$ cat src/rtl/mii_tx_sched_if.sv
// Bundle of source-side and transmitter-side signals around the MII TX scheduler.
// master = the scheduler, slave = frame builders plus MII nibble transmitter.
interface mii_tx_sched_if;
  logic       s0_req;
  logic [7:0] s0_data;
  logic       s0_valid;
  logic       s0_last;
  logic       s0_ready;
  logic       s0_grant;
  logic       s1_req;
  logic [7:0] s1_data;
  logic       s1_valid;
  logic       s1_last;
  logic       s1_ready;
  logic       s1_grant;
  logic       tx_start;
  logic [7:0] tx_data;
  logic       tx_valid;
  logic       tx_ready;
  logic       busy;
  logic       underrun_err;
  logic       oversize_err;

  modport master (
    input  s0_req, s0_data, s0_valid, s0_last,
    input  s1_req, s1_data, s1_valid, s1_last,
    input  tx_ready,
    output s0_ready, s0_grant, s1_ready, s1_grant,
    output tx_start, tx_data, tx_valid, busy, underrun_err, oversize_err
  );

  modport slave (
    output s0_req, s0_data, s0_valid, s0_last,
    output s1_req, s1_data, s1_valid, s1_last,
    output tx_ready,
    input  s0_ready, s0_grant, s1_ready, s1_grant,
    input  tx_start, tx_data, tx_valid, busy, underrun_err, oversize_err
  );
endinterface

$ cat src/rtl/mii_tx_sched.sv
// Round-robin scheduler for the shared MII byte transmitter: grants one of two
// frame sources, prepends preamble/SFD, passes payload through, enforces the IFG.
module mii_tx_sched #(
  parameter int PREAMBLE_LEN = 7,
  parameter int IFG_CYCLES   = 24,
  parameter int MAX_FRAME    = 1518,
  parameter int CNT_W        = 11
) (
  input logic            clk,
  input logic            reset,
  mii_tx_sched_if.master bus
);

  localparam logic [2:0] S_IDLE    = 3'd0;
  localparam logic [2:0] S_START   = 3'd1;
  localparam logic [2:0] S_PRE     = 3'd2;
  localparam logic [2:0] S_SFD     = 3'd3;
  localparam logic [2:0] S_PAYLOAD = 3'd4;
  localparam logic [2:0] S_IFG     = 3'd5;

  logic [2:0]       state_q, state_d;
  logic             sel_q, sel_d;
  logic             last_q, last_d;
  logic             g0_q, g0_d;
  logic             g1_q, g1_d;
  logic [CNT_W-1:0] cnt_q, cnt_d;

  logic             src_valid;
  logic             src_last;
  logic [7:0]       src_data;
  logic             start_c;
  logic [7:0]       data_c;
  logic             valid_c;
  logic             rdy0_c;
  logic             rdy1_c;
  logic             under_c;
  logic             over_c;

  assign src_valid = sel_q ? bus.s1_valid : bus.s0_valid;
  assign src_last  = sel_q ? bus.s1_last  : bus.s0_last;
  assign src_data  = sel_q ? bus.s1_data  : bus.s0_data;

  always_comb begin
    state_d = state_q;
    sel_d   = sel_q;
    last_d  = last_q;
    g0_d    = g0_q;
    g1_d    = g1_q;
    cnt_d   = cnt_q;
    start_c = 1'b0;
    data_c  = '0;
    valid_c = 1'b0;
    rdy0_c  = 1'b0;
    rdy1_c  = 1'b0;
    under_c = 1'b0;
    over_c  = 1'b0;
    case (state_q)
      S_IDLE: begin
        // last_q names the previous winner; on a tie the other source wins
        if (bus.s0_req || bus.s1_req) begin
          sel_d   = (bus.s0_req && bus.s1_req) ? ~last_q : bus.s1_req;
          last_d  = sel_d;
          g0_d    = ~sel_d;
          g1_d    = sel_d;
          state_d = S_START;
        end
      end
      S_START: begin
        start_c = 1'b1;
        cnt_d   = '0;
        state_d = S_PRE;
      end
      S_PRE: begin
        data_c  = 8'h55;
        valid_c = 1'b1;
        if (bus.tx_ready) begin
          if (cnt_q == CNT_W'(PREAMBLE_LEN - 1)) begin
            cnt_d   = '0;
            state_d = S_SFD;
          end else begin
            cnt_d = cnt_q + CNT_W'(1);
          end
        end
      end
      S_SFD: begin
        data_c  = 8'hD5;
        valid_c = 1'b1;
        if (bus.tx_ready) begin
          cnt_d   = '0;
          state_d = S_PAYLOAD;
        end
      end
      S_PAYLOAD: begin
        data_c  = src_data;
        valid_c = src_valid;
        rdy0_c  = ~sel_q & bus.tx_ready & src_valid;
        rdy1_c  = sel_q & bus.tx_ready & src_valid;
        // starvation, final byte and length limit all close the frame the same way
        if (!src_valid || (bus.tx_ready && (src_last || cnt_q == CNT_W'(MAX_FRAME - 1)))) begin
          under_c = ~src_valid;
          over_c  = src_valid & ~src_last;
          g0_d    = 1'b0;
          g1_d    = 1'b0;
          cnt_d   = '0;
          state_d = S_IFG;
        end else if (bus.tx_ready) begin
          cnt_d = cnt_q + CNT_W'(1);
        end
      end
      S_IFG: begin
        if (cnt_q == CNT_W'(IFG_CYCLES - 1)) begin
          cnt_d   = '0;
          state_d = S_IDLE;
        end else begin
          cnt_d = cnt_q + CNT_W'(1);
        end
      end
      default: begin
        state_d = S_IDLE;
        g0_d    = 1'b0;
        g1_d    = 1'b0;
        cnt_d   = '0;
      end
    endcase
  end

  always_ff @(posedge clk) begin
    if (reset) begin
      state_q <= S_IDLE;
      sel_q   <= 1'b0;
      last_q  <= 1'b1;
      g0_q    <= 1'b0;
      g1_q    <= 1'b0;
      cnt_q   <= '0;
    end else begin
      state_q <= state_d;
      sel_q   <= sel_d;
      last_q  <= last_d;
      g0_q    <= g0_d;
      g1_q    <= g1_d;
      cnt_q   <= cnt_d;
    end
  end

  assign bus.tx_start     = start_c;
  assign bus.tx_data      = data_c;
  assign bus.tx_valid     = valid_c;
  assign bus.s0_ready     = rdy0_c;
  assign bus.s1_ready     = rdy1_c;
  assign bus.s0_grant     = g0_q;
  assign bus.s1_grant     = g1_q;
  assign bus.busy         = (state_q != S_IDLE);
  assign bus.underrun_err = under_c;
  assign bus.oversize_err = over_c;

endmodule

$ cat src/flat_wrapper.sv
// flat-port wrapper written by rule: the top's interface ports become plain ports
module mii_tx_sched_flat 
#(
  parameter int PREAMBLE_LEN = 7,
  parameter int IFG_CYCLES   = 24,
  parameter int MAX_FRAME    = 1518,
  parameter int CNT_W        = 11
)
  (clk, reset, bus_s0_req, bus_s0_data, bus_s0_valid, bus_s0_last, bus_s1_req, bus_s1_data, bus_s1_valid, bus_s1_last, bus_tx_ready, bus_s0_ready, bus_s0_grant, bus_s1_ready, bus_s1_grant, bus_tx_start, bus_tx_data, bus_tx_valid, bus_busy, bus_underrun_err, bus_oversize_err);
  mii_tx_sched_if bus_i ();
  input logic clk;
  input logic reset;
  input wire logic [$bits(bus_i.s0_req)-1:0] bus_s0_req;
  input wire logic [$bits(bus_i.s0_data)-1:0] bus_s0_data;
  input wire logic [$bits(bus_i.s0_valid)-1:0] bus_s0_valid;
  input wire logic [$bits(bus_i.s0_last)-1:0] bus_s0_last;
  input wire logic [$bits(bus_i.s1_req)-1:0] bus_s1_req;
  input wire logic [$bits(bus_i.s1_data)-1:0] bus_s1_data;
  input wire logic [$bits(bus_i.s1_valid)-1:0] bus_s1_valid;
  input wire logic [$bits(bus_i.s1_last)-1:0] bus_s1_last;
  input wire logic [$bits(bus_i.tx_ready)-1:0] bus_tx_ready;
  output wire logic [$bits(bus_i.s0_ready)-1:0] bus_s0_ready;
  output wire logic [$bits(bus_i.s0_grant)-1:0] bus_s0_grant;
  output wire logic [$bits(bus_i.s1_ready)-1:0] bus_s1_ready;
  output wire logic [$bits(bus_i.s1_grant)-1:0] bus_s1_grant;
  output wire logic [$bits(bus_i.tx_start)-1:0] bus_tx_start;
  output wire logic [$bits(bus_i.tx_data)-1:0] bus_tx_data;
  output wire logic [$bits(bus_i.tx_valid)-1:0] bus_tx_valid;
  output wire logic [$bits(bus_i.busy)-1:0] bus_busy;
  output wire logic [$bits(bus_i.underrun_err)-1:0] bus_underrun_err;
  output wire logic [$bits(bus_i.oversize_err)-1:0] bus_oversize_err;
  assign bus_i.s0_req = bus_s0_req;
  assign bus_i.s0_data = bus_s0_data;
  assign bus_i.s0_valid = bus_s0_valid;
  assign bus_i.s0_last = bus_s0_last;
  assign bus_i.s1_req = bus_s1_req;
  assign bus_i.s1_data = bus_s1_data;
  assign bus_i.s1_valid = bus_s1_valid;
  assign bus_i.s1_last = bus_s1_last;
  assign bus_i.tx_ready = bus_tx_ready;
  assign bus_s0_ready = bus_i.s0_ready;
  assign bus_s0_grant = bus_i.s0_grant;
  assign bus_s1_ready = bus_i.s1_ready;
  assign bus_s1_grant = bus_i.s1_grant;
  assign bus_tx_start = bus_i.tx_start;
  assign bus_tx_data = bus_i.tx_data;
  assign bus_tx_valid = bus_i.tx_valid;
  assign bus_busy = bus_i.busy;
  assign bus_underrun_err = bus_i.underrun_err;
  assign bus_oversize_err = bus_i.oversize_err;
  mii_tx_sched #(.PREAMBLE_LEN(PREAMBLE_LEN), .IFG_CYCLES(IFG_CYCLES), .MAX_FRAME(MAX_FRAME), .CNT_W(CNT_W)) u_core (.clk(clk), .reset(reset), .bus(bus_i));
endmodule
$ cat config.mk
export PLATFORM = asap7
export DESIGN_NAME = mii_tx_sched_flat
export DESIGN_NICKNAME = d
export VERILOG_FILES = /design/src/rtl/mii_tx_sched_if.sv /design/src/rtl/mii_tx_sched.sv /design/src/flat_wrapper.sv
export SDC_FILE = /design/constraint.sdc
export NUM_CORES = 1
export LEC_CHECK = 0
export ABC_AREA = 1
export BUFFER_PORTS_ARGS = -buffer_cell BUFx2_ASAP7_75t_R
export CORE_UTILIZATION = 59
export CORNER = BC
export DETAILED_ROUTE_END_ITERATION = 16
export PLACE_DENSITY = 0.87
export SYNTH_ARGS = -nofsm -noshare
export SYNTH_HDL_FRONTEND = slang
export SYNTH_SLANG_ARGS = --single-unit
export TNS_END_PERCENT = 1
$ cat constraint.sdc
# times in ps, capacitances in fF
create_clock -name clk -period 460 [get_ports clk]
set_input_delay 46 -clock clk [delete_from_list [all_inputs] [get_ports clk]]
set_output_delay 46 -clock clk [all_outputs]
set_load 1 [all_outputs]
**After elaboration in Yosys (flattened, before gate mapping)**

Cells that the tools add are included.

- Bits in registers: 18

- $add $sub $neg: 1
- Bitwise operators: 12
- Eq/ne operators: 15
- Reduce and logical (&&, ||, !) cells: 14
- Multiplexer cells: 32

Operators by type and width:

| kind | number |
|---|---|
| 11-bit two-way mux | 6 |
| 11-bit case mux with 5 select lines | 1 |
| 8-bit case mux with 3 select lines | 1 |
| 3-bit two-way mux | 6 |
| 3-bit case mux with 6 select lines | 1 |
| 1-bit two-way mux | 13 |
| 11-bit by 1-bit adder with 11-bit output, second input constant | 1 |
| 11-bit equality test, second input constant | 1 |
| 11-bit by 3-bit equality test with 1-bit output, second input constant | 1 |
| 11-bit by 5-bit equality test with 1-bit output, second input constant | 1 |
| 8-bit two-way mux | 1 |
| 2-bit by 1-bit != test with 1-bit output, second input constant | 4 |
| 1-bit inverter | 7 |
| 3-bit by 2-bit equality test with 1-bit output, second input constant | 2 |
| 3-bit equality test, second input constant | 2 |
| 1-bit case mux with 3 select lines | 2 |
| 6-bit AND reduction | 1 |
| 1-bit AND | 5 |
| 2-bit != test, second input constant | 2 |
| 4-bit AND reduction | 1 |
| 4-bit OR reduction | 1 |
| 3-bit by 1-bit equality test with 1-bit output, second input constant | 1 |
| 3-bit logical NOT | 1 |
| 1-bit logical OR | 3 |
| 8 further kinds | 9 |

**Logic depth before layout (Yosys ltp)**

Gate-level depths: netlist of the first run.

- Depth in word-level cells: 6
- Mapped depth: 10

**Worst setup path after synthesis of the first run**

No wires, ideal clock.

- Path kind: register to register
- Start: register u_core.cnt_q[0]
- End: register u_core.cnt_q[10]
- Cell stages (with the launch flop): 10
- Path slack: 276.7 ps
- Data required time: 446.1 ps
- Arrival: 169.4 ps
- Period minus slack after synthesis: 183.3 ps
- Path buffers: 1
- Cell sequence: DFFHQNx1 BUFx4f NOR2x2 NAND2x2 NOR2x2 NAND2x1 NOR2x1 XOR2x2 NAND2x1 AOI21x1

- Longest elaborated chain between the ends: 6
- Elaborated cells on any way between the ends: 15
- Classes of those cells: add/sub (1); eq/ne (4); mux (6); reduce/logical (4)

RTL lines:

| what | line | text |
|---|---|---|
| start, declared | mii_tx_sched.sv:26 | `logic [CNT_W-1:0] cnt_q, cnt_d;` |
| start signal, assigned | mii_tx_sched.sv:141 | `cnt_q <= cnt_d;` |
| branches (longest 6 deep; another with 11-bit by 1-bit adder with 11-bit output) | -- |  |

Several ways; the timed one is not identified. The select of a mux whose other input is x is not followed.
A chain may end at the register's enable or synchronous reset.

**Worst setup path in the final report of the first run**

- Start: register u_core.sel_q
- End: output bus_tx_data[6]

- Longest elaborated chain between the ends: 2

RTL lines:

| what | line | text |
|---|---|---|
| start, declared | mii_tx_sched.sv:22 | `logic sel_q, sel_d;` |
| start signal, assigned | mii_tx_sched.sv:137 | `sel_q <= sel_d;` |
| 8-bit two-way mux | mii_tx_sched.sv:41 | `assign src_data = sel_q ? bus.s1_data : bus.s0_data;` |
| 8-bit case mux with 3 select lines | mii_tx_sched.sv:57 | `case (state_q)` |
| end, declared | flat_wrapper.sv:27 | `output wire logic [$bits(bus_i.tx_data)-1:0] bus_tx_data;` |

No other way between the ends.

==> qor.yml, run 1 <==
status: "finished clean"
finalPower_uw: 372.0
min_period_ps: 257.3
crit_chain: "INVx1 -> OR2x2 -> AO32x1 -> BUFx2"
area_growth_pct: 15.76
drc: 0
fillers: 231
fin_skew_ps: 3.072
drt-total-wl_um: 413
tightest_slew_ps: 90.59
power.share.combinational: 0.640
seq_area_um2: 5.249
design.core.area_um2: 38.90
grt_pass1_wl_um: 694
synthArstFlopShare: 0
finalCritPeriodShare: 0.5593
htreeDepth: 1
cts_root_buffer: "BUFx2"
maxCapViolations: 0
post_cts_resized: 0
num_rows: 23
vias: 1760
initialDrtViolationCount: 42
syn_avg_cell_area_um2: 0.1110
max-slew-margin-rel: 0.7169
hold_class: "in2reg"
leakagePower_nw: 16.54
yosysTopAreaCell: "DFFHQNx1"
clk_latency_ps: 34
setup_viol: 0
worstSetupStartpoint: "u_core.sel_q"
ys.flop_type: "DFFHQNx1"
arrival_ps: 211
start_util: 0.6019
overflow: 0
yosysSeqAreaShare: 0.2242
clockBufferDepth: 2
finalHoldViolCount: 0
portBuffers: 41
totalNegativeSetupSlack_ps: 0
postCtsSetupRepairBufs: 0
diodes: 0
min_from: "reset"
die_w_um: 8.299
max_stage_delay_ps: 73
holdWs_ps: 32.30
layout_common_cells: "BUFx2, NAND2x1, INVx1, NOR2x1"
ant_nets: 0
yosys-top-cells-area: "DFFHQNx1, NAND2x1, AOI21x1"
gp_congestion: 0.4930
p_sw_frac: 0.4766
synth_nets: 236
start_kind: "register"
yosys.cell_types.count: 30
slew_viol_final: 0
synth_seq_cells: 18
drive_above_1_share: 0.3537
grt_max_degree: 16
die_y_um: 8.299
powerDensity_nw_per_um2: 13730
drt-pass1-iter-count: 4
cts_buffers: 3
syn_inst: 211
ir_worst_vdd_mv: 4.864
criticalPathCategory: "reg2out"
final_nets: 272
p_seq_frac: 0.269
final_common_cell: "BUFx2"
netlist.area_leader.share: 0.2242
crit_required_ps: 414
cts_sinks: 18
multiInputGateArea_um2: 15.66
p_int_uw: 194.7
path_max_fanout: 15
wl_per_cell_um: 1.414
ys_warn_count: 1
r2r-start: "u_core.sel_q"
max_freq_mhz: 3887
syn_area_um2: 23.42
cts_tree: "done"
dieArea_um2: 68.87
rsz0062_at_grt: "no"
grt_pass1_vias: 1677
routed_via_density: 6.027
ios: 42
dpl.hpwl_um: 332.9
cp-end-kind: "primary output"
cts_hold_buf: 0
critPathSlowestCell: "DFFHQNx1"
clkTransAtPathRegs_ps: 25
clkPwrFrac: 0.091
p_switching_uw: 177.3
track_usage: 0.07763
-- cell type report --
type                            count  area share
Clock buffer                        4     0.01237
Sequential cell                    18      0.1937
Tap cell                           46     0.04949
Multi-Input combinational cell    151      0.5777
Timing Repair Buffer               41      0.1103
Inverter                           32     0.05648
-- cells by family after synthesis --
kind of cell              synth area share
AOI/OAI and AO/OA                   0.2584
xor gates and xnor gates           0.03425
and+or+nand+nor                     0.3761
DFF                                 0.2242
buffers and inverters               0.1071
-- state kept, by name, summed over array words and instances, names as in the netlist --
signal / flops
u_core.bus.s0_grant: 1
u_core.bus.s1_grant: 1
u_core.cnt_q: 11
u_core.last_q: 1
u_core.sel_q: 1
u_core.state_q: 3
-- path summary, 6_finish.rpt --
path | endpoint | slack [ps] | cells after the start
max reg2reg | u_core.cnt_q[2] | 238 | 7
min | u_core.bus.s1_grant | 32 | 2
min reg2reg | u_core.bus.s1_grant | 45 | 3
max | bus_tx_data[6] | 203 | 4
-- worst max-delay path, delay by kind of cell (launching register included) --
kind	cells	cell delay (ps)
flip-flops	1	73
buffers and inverters	2	54
AND/OR/NAND/NOR	1	26
AO/OA/AOI/OAI	1	23
-- per-stage QoR --
| step | setup WS [ps] | utilization | area, µm² | cells |
|---|---|---|---|---|
| after floorplan | 276.7 | - | 23.42 | 211 |
| after global placement | 240.3 | 0.6882 | 26.77 | 288 |
| after detailed placement | 237.8 | 0.6882 | 26.77 | 288 |
| after CTS | 202.1 | 0.6968 | 27.10 | 292 |
| after global routing | 194.7 | 0.6968 | 27.10 | 292 |
| final | 202.7 | 0.6968 | 27.10 | 292 |
-- synthesized netlist by cell type (all sizes together) (5+ instances only) --
| cell type | count |
|---|---|
| DFFHQN | 18 |
| NAND3 | 5 |
| AO21 | 15 |
| XOR2 | 5 |
| INV | 32 |
| OAI21 | 12 |
| NOR2 | 24 |
| OR2 | 8 |
| AND3 | 5 |
| AND2 | 15 |
| AOI21 | 18 |
| NAND2 | 30 |
| BUF | 10 |
-- metal layers --
metal	wire length [µm]	vias up	GRT usage
M3	188	89	0.1547
M4	49	20	0.02500
M5	13	0	0.02114
M2	161	903	0.1763
M7	0	-	0
M1	-	748	-
M6	0	0	0
-- power groups by stage --
stage,sequential (mW),combinational (mW),clock (mW)
2_1_floorplan,0.0877,0.225,0
4_1_cts,0.100,0.239,0.0341
5_1_grt,0.101,0.248,0.0363
3_3_place_gp,0.102,0.238,0
6_report,0.0999,0.238,0.0340
3_5_place_dp,0.103,0.239,0
Note: power is estimated with default switching activity, not from simulation.
==> inputs of run 2 (changes only) <==
Settings changed: CORE_UTILIZATION 59 to 55, PLACE_DENSITY 0.87 to 0.82.
Clock period 460 ps to 250 ps, I/O delays scaled along.
==> run 2 against run 1 <==
Die area grew 5.5%. Cell count grew 0.34%. Via count grew 0.51%. Sequential power grew 76%. Clock skew grew 0.39 ps. Largest power group unchanged.
==> qor.yml, run 2 (synthesis results as in run 1) <==
cts_buffers: 3  # unchanged
largest_register_ffs: 11  # unchanged
diodes: 0  # unchanged
use_m3: 0.1510  # -0.003687
rr_endpoint: "u_core.cnt_q[5]"
routed_via_density: 6.038  # +0.17%
drive_above_1_share: 0.3563  # +0.002617
post_cts_resized: 0  # unchanged
status: "finished clean"
clockBufferDepth: 2  # unchanged
vias: 1769  # +0.51%
regMostFlops: "u_core.cnt_q"
crit_required_ps: 225  # -189 ps
final_common_cell: "BUFx2"
holdWs_ps: 11.31  # -20.99 ps
use_m2: 0.1867  # +0.01036
tightest_slew_ps: 91.36  # +0.7685 ps
htreeDepth: 1  # unchanged
drc: 0  # unchanged
r2r_cells: 6  # -1
overflow: 0  # unchanged
setup_viol: 0  # unchanged
cp-end-kind: "primary output"
rsz0062_at_grt: "no"
num_rows: 23  # unchanged
r2r-start: "u_core.state_q[1]"
dpl.hpwl_um: 354.3  # +6.4%
die_y_um: 8.524  # +2.7%
grt_busiest_layer: "M2"
finalCritPeriodShare: 0.8893
start_kind: "register"
crit_end: "bus_tx_data[2]"
dieArea_um2: 72.66  # +5.5%
initialDrtViolationCount: 10  # -76%
worstSetupStartpoint: "u_core.sel_q"
reg.largest.list: "u_core.cnt_q (11), u_core.state_q (3)"
portBuffers: 41  # unchanged
final_nets: 274  # +0.74%
area_growth_pct: 16.00
cts_hold_buf: 0  # unchanged
powerDensity_nw_per_um2: 25120  # +83%
fin_area_um2: 27.16  # +0.22%
design.core.area_um2: 40.24  # +3.4%
clkTransAtPathRegs_ps: 25  # about the same
totalNegativeSetupSlack_ps: 0  # unchanged
hold_class: "in2reg"
placed_area_um2: 26.94  # +0.65%
use_m4: 0.02778  # +0.002778
r2r_setup_slack_ps: 37  # -201 ps
drt-total-wl_um: 440  # +6.5%
drt-pass1-iter-count: 4  # unchanged
wl_per_cell_um: 1.502  # +6.2%
ios: 42  # unchanged
ir_worst_vdd_mv: 8.946  # +84%
grt_max_degree: 15  # -1
leakagePower_nw: 16.70  # +0.94%
start_util: 0.5819  # -0.02007
clk_latency_ps: 34  # about the same
track_usage: 0.07971  # +0.002081
min_period_ps: 222.3
grt_pass1_vias: 1670  # -0.42%
gp_congestion: 0.4883  # -0.95%
ant_nets: 0  # unchanged
cts_root_buffer: "BUFx2"
die_w_um: 8.524  # +2.7%
criticalPathCategory: "reg2out"
finalHoldViolCount: 0  # unchanged
postCtsSetupRepairBufs: 0  # unchanged
maxCapViolations: 0  # unchanged
slew_viol_final: 0  # unchanged
fillers: 250  # +8.2%
layout_common_cells: "BUFx2, NAND2x1, INVx1, NOR2x1"
cts_tree: "done"
grt_pass1_wl_um: 729  # +5.0%
max-slew-margin-rel: 0.7145  # -0.002401
arrival_ps: 197  # -14 ps
fin_skew_ps: 3.465  # +0.3925 ps
max_freq_mhz: 4498
cts_sinks: 18  # unchanged
path_max_fanout: 10  # -5
-- run 2: cell count changes in the layout (fill, tap and decap cells not counted) --
cell / before / now
BUFx3: 0 / 2
BUFx4f: 1 / 0
-- run 2: worst min path at each step --
stage          cells past startpoint  slack, ps                start                  end
5_1_grt                            2         12                reset  u_core.bus.s1_grant
6_report                           2         11                reset  u_core.bus.s1_grant
3_5_place_dp                       3         44  u_core.bus.s1_grant  u_core.bus.s1_grant
4_1_cts                            2         12                reset  u_core.bus.s1_grant
2_1_floorplan                      2         30                reset      u_core.cnt_q[8]
3_3_place_gp                       3         43  u_core.bus.s1_grant  u_core.bus.s1_grant
-- run 2: final cells by class --
type | instances | area, µm² | share of cell area
clock buffer | 3 | 0.2187 | 0.008052
sequential | 18 | 5.249 | 0.1932
inverter | 32 | 1.531 | 0.05636
timing repair buffer | 43 | 3.164 | 0.1165
tap | 46 | 1.341 | 0.04938
multi-input combinational | 151 | 15.66 | 0.5765
-- run 2: per-stage QoR --
stage          power (mW)  std cells  utilization  worst slack (ps)
2_1_floorplan      0.5750        211            -             66.73
3_3_place_gp       0.6358        290       0.6696             39.56
3_5_place_dp       0.6359        290       0.6696             37.37
4_1_cts            0.6848        293       0.6750             27.23
5_1_grt            0.7094        293       0.6750             18.80
6_report           0.6822        293       0.6750             27.68
-- run 2: per-layer routing --
layer | up-vias | wire, µm
M7 | - | 0
M4 | 23 | 55
M5 | 0 | 18
M2 | 901 | 171
M1 | 751 | -
M3 | 94 | 194
M6 | 0 | 0
-- run 2: power by group --
| part | internal (mW) | switching, mW | leakage, nW |
|---|---|---|---|
| combinational | 0.193 | 0.262 | 13.6 |
| sequential | 0.144 | 0.0321 | 2.92 |
| clock | 0.0165 | 0.0350 | 0.130 |
| total | 0.353 | 0.329 | 16.7 |
-- run 2: critical path: stages, from the launching register on --
cell and delay, ps:
DFFHQNx1 65, INVx1 36, OR2x2 26, AO32x1 22, BUFx2 14
==> inputs of run 3 (changes only) <==
Settings changed: CORE_UTILIZATION 55 to 56, CTS_BUF_LIST set to BUFx8_ASAP7_75t_R, PLACE_DENSITY 0.82 to 0.84.
==> run 3 against run 2 <==
Cell count up 0.34%. Global-route usage is essentially flat. Utilization up 1.8 points. Critical path depth is 1 higher. Routed wire length up 1.6%. Fmax fell by 2.3%. Sequential power about the same. Flip-flop and latch count stayed put. Worst hold slack better by 2.8 ps.
==> qor.yml, run 3 (synthesis results as in run 1) <==
status: "finished clean"
p_int_uw: 410.1  # +16%
arrival_ps: 203  # +5 ps
dieArea_um2: 71.67  # -1.4%
dpl.hpwl_um: 355.1  # +0.23%
ant_nets: 0  # unchanged
die_y_um: 8.466  # -0.68%
totalNegativeSetupSlack_ps: 0  # unchanged
p_seq_frac: 0.239  # -0.019
fillers: 220  # -12%
clockBufferDepth: 2  # unchanged
slew_viol_final: 0  # unchanged
finalPower_uw: 742.3  # +8.8%
vias: 1816  # +2.7%
largest_register_ffs: 11  # unchanged
start_util: 0.5868  # +0.004899
layout_common_cells: "BUFx2, NAND2x1, INVx1, NOR2x1"
final_common_cell: "BUFx2"
ios: 42  # unchanged
cts_tree: "done"
wl_per_cell_um: 1.520  # +1.2%
leakagePower_nw: 17.17  # +2.9%
area_growth_pct: 18.06
m4WireLength_um: 44  # -20%
cts_root_buffer: "BUFx8"
postCtsSetupRepairBufs: 0  # unchanged
reg.largest.list: "u_core.cnt_q (11), u_core.state_q (3)"
fin_skew_ps: 1.431  # -2.034 ps
dr_wl_m3_um: 206  # +6.2%
num_rows: 23  # unchanged
maxCapViolations: 0  # unchanged
regMostFlops: "u_core.cnt_q"
p_switching_uw: 332.2  # +0.96%
htreeDepth: 1  # unchanged
grt_pass1_wl_um: 724  # -0.69%
min_period_ps: 227.5  # +5.201 ps
cts_hold_buf: 0  # unchanged
portBuffers: 41  # unchanged
path_max_fanout: 10  # unchanged
max-slew-margin-rel: 0.7183  # +0.003794
start_kind: "register"
tightest_slew_ps: 90.14  # -1.214 ps
setup_viol: 0  # unchanged
post_cts_resized: 0  # unchanged
clk_latency_ps: 34  # about the same
drt-pass1-iter-count: 2  # -2
hold_class: "in2reg"
initialDrtViolationCount: 15  # +5
multiInputGateArea_um2: 15.66  # unchanged
highest_layer: "M5"
gp_congestion: 0.5051  # +3.4%
ir_worst_vdd_mv: 9.682  # +8.2%
postLayoutSetupSlackWorst_ps: 22.48  # -5.202 ps
powerDensity_nw_per_um2: 26850  # +6.9%
grt_pass1_vias: 1660  # -0.60%
cts_sinks: 18  # unchanged
rsz0062_at_grt: "no"
overflow: 0  # unchanged
final_nets: 274  # unchanged
finalCritPeriodShare: 0.9101  # +0.02081
track_usage: 0.07922  # -0.0004909
seq_area_um2: 5.249  # unchanged
routed_via_density: 6.177  # +2.3%
max_freq_mhz: 4395  # -2.3%
drive_above_1_share: 0.3589  # +0.002596
criticalPathCategory: "reg2out"
drt-m2-wl_um: 175  # +2.3%
drc: 0  # unchanged
diodes: 0  # unchanged
design.core.area_um2: 39.91  # -0.83%
clkPwrFrac: 0.149  # +0.074
cts_buffers: 3  # unchanged
crit_required_ps: 225  # about the same
pre_cts_slack_ps: 36.93  # -0.4439 ps
p_sw_frac: 0.4475  # -0.03480
power.share.combinational: 0.612  # -0.055
grt_max_degree: 15  # unchanged
clkTransAtPathRegs_ps: 11  # -14 ps
drt-total-wl_um: 447  # +1.6%
die_w_um: 8.466  # -0.68%
cp-end-kind: "primary output"
finalHoldViolCount: 0  # unchanged
run 3: cell types whose count changed in the layout (fill, tap and decap cells not counted):
| cell | delta |
|---|---|
| BUFx8 | +4 |
| BUFx2 | -3 |
run 3: area by class of cell:
| class | count | share of cell area |
|---|---|---|
| Inverter | 32 | 0.05538 |
| Tap cell | 46 | 0.04852 |
| Multi-Input combinational cell | 151 | 0.5665 |
| Clock buffer | 4 | 0.02532 |
| Sequential cell | 18 | 0.1899 |
| Timing Repair Buffer | 43 | 0.1145 |
run 3: final timing paths:
path                                     startpoint                  end  slack (ps)  cells after the start
worst max-delay path                   u_core.sel_q       bus_tx_data[4]          22                      5
worst min-delay path                          reset  u_core.bus.s0_grant          14                      2
worst max register to register    u_core.state_q[1]     u_core.cnt_q[10]          39                      6
worst min register to register  u_core.bus.s1_grant  u_core.bus.s1_grant          44                      3
run 3: power by group through the flow:
stage / Combinational, mW / Sequential [mW] / Clock (mW)
3_3_place_gp: 0.453 / 0.181 / 0
2_1_floorplan: 0.414 / 0.161 / 0
4_1_cts: 0.457 / 0.178 / 0.110
3_5_place_dp: 0.455 / 0.181 / 0
5_1_grt: 0.475 / 0.179 / 0.113
6_report: 0.455 / 0.177 / 0.110
run 3: layer usage:
metal,up-vias,global-route usage
M1,752,-
M2,958,0.1757
M3,84,0.1616
M4,22,0.02521
M5,0,0.02205
M6,0,0
M7,-,0
run 3: stage by stage:
stage               area [µm²]  hold WS (ps)  cells  utilization
floorplan                23.42         29.83    211            -
detailed placement       26.94         43.63    290       0.6752
global route             27.64         16.11    294       0.6927
finish                   27.64         14.06    294       0.6927
global placement         26.94         43.50    290       0.6752
CTS                      27.64         14.65    294       0.6927
run 3: worst max-delay path: stages (launching register included):
cell      delay (ps)
DFFHQNx1          59
BUFx3             26
INVx1             23
OR2x2             24
AO32x1            22
BUFx2             14
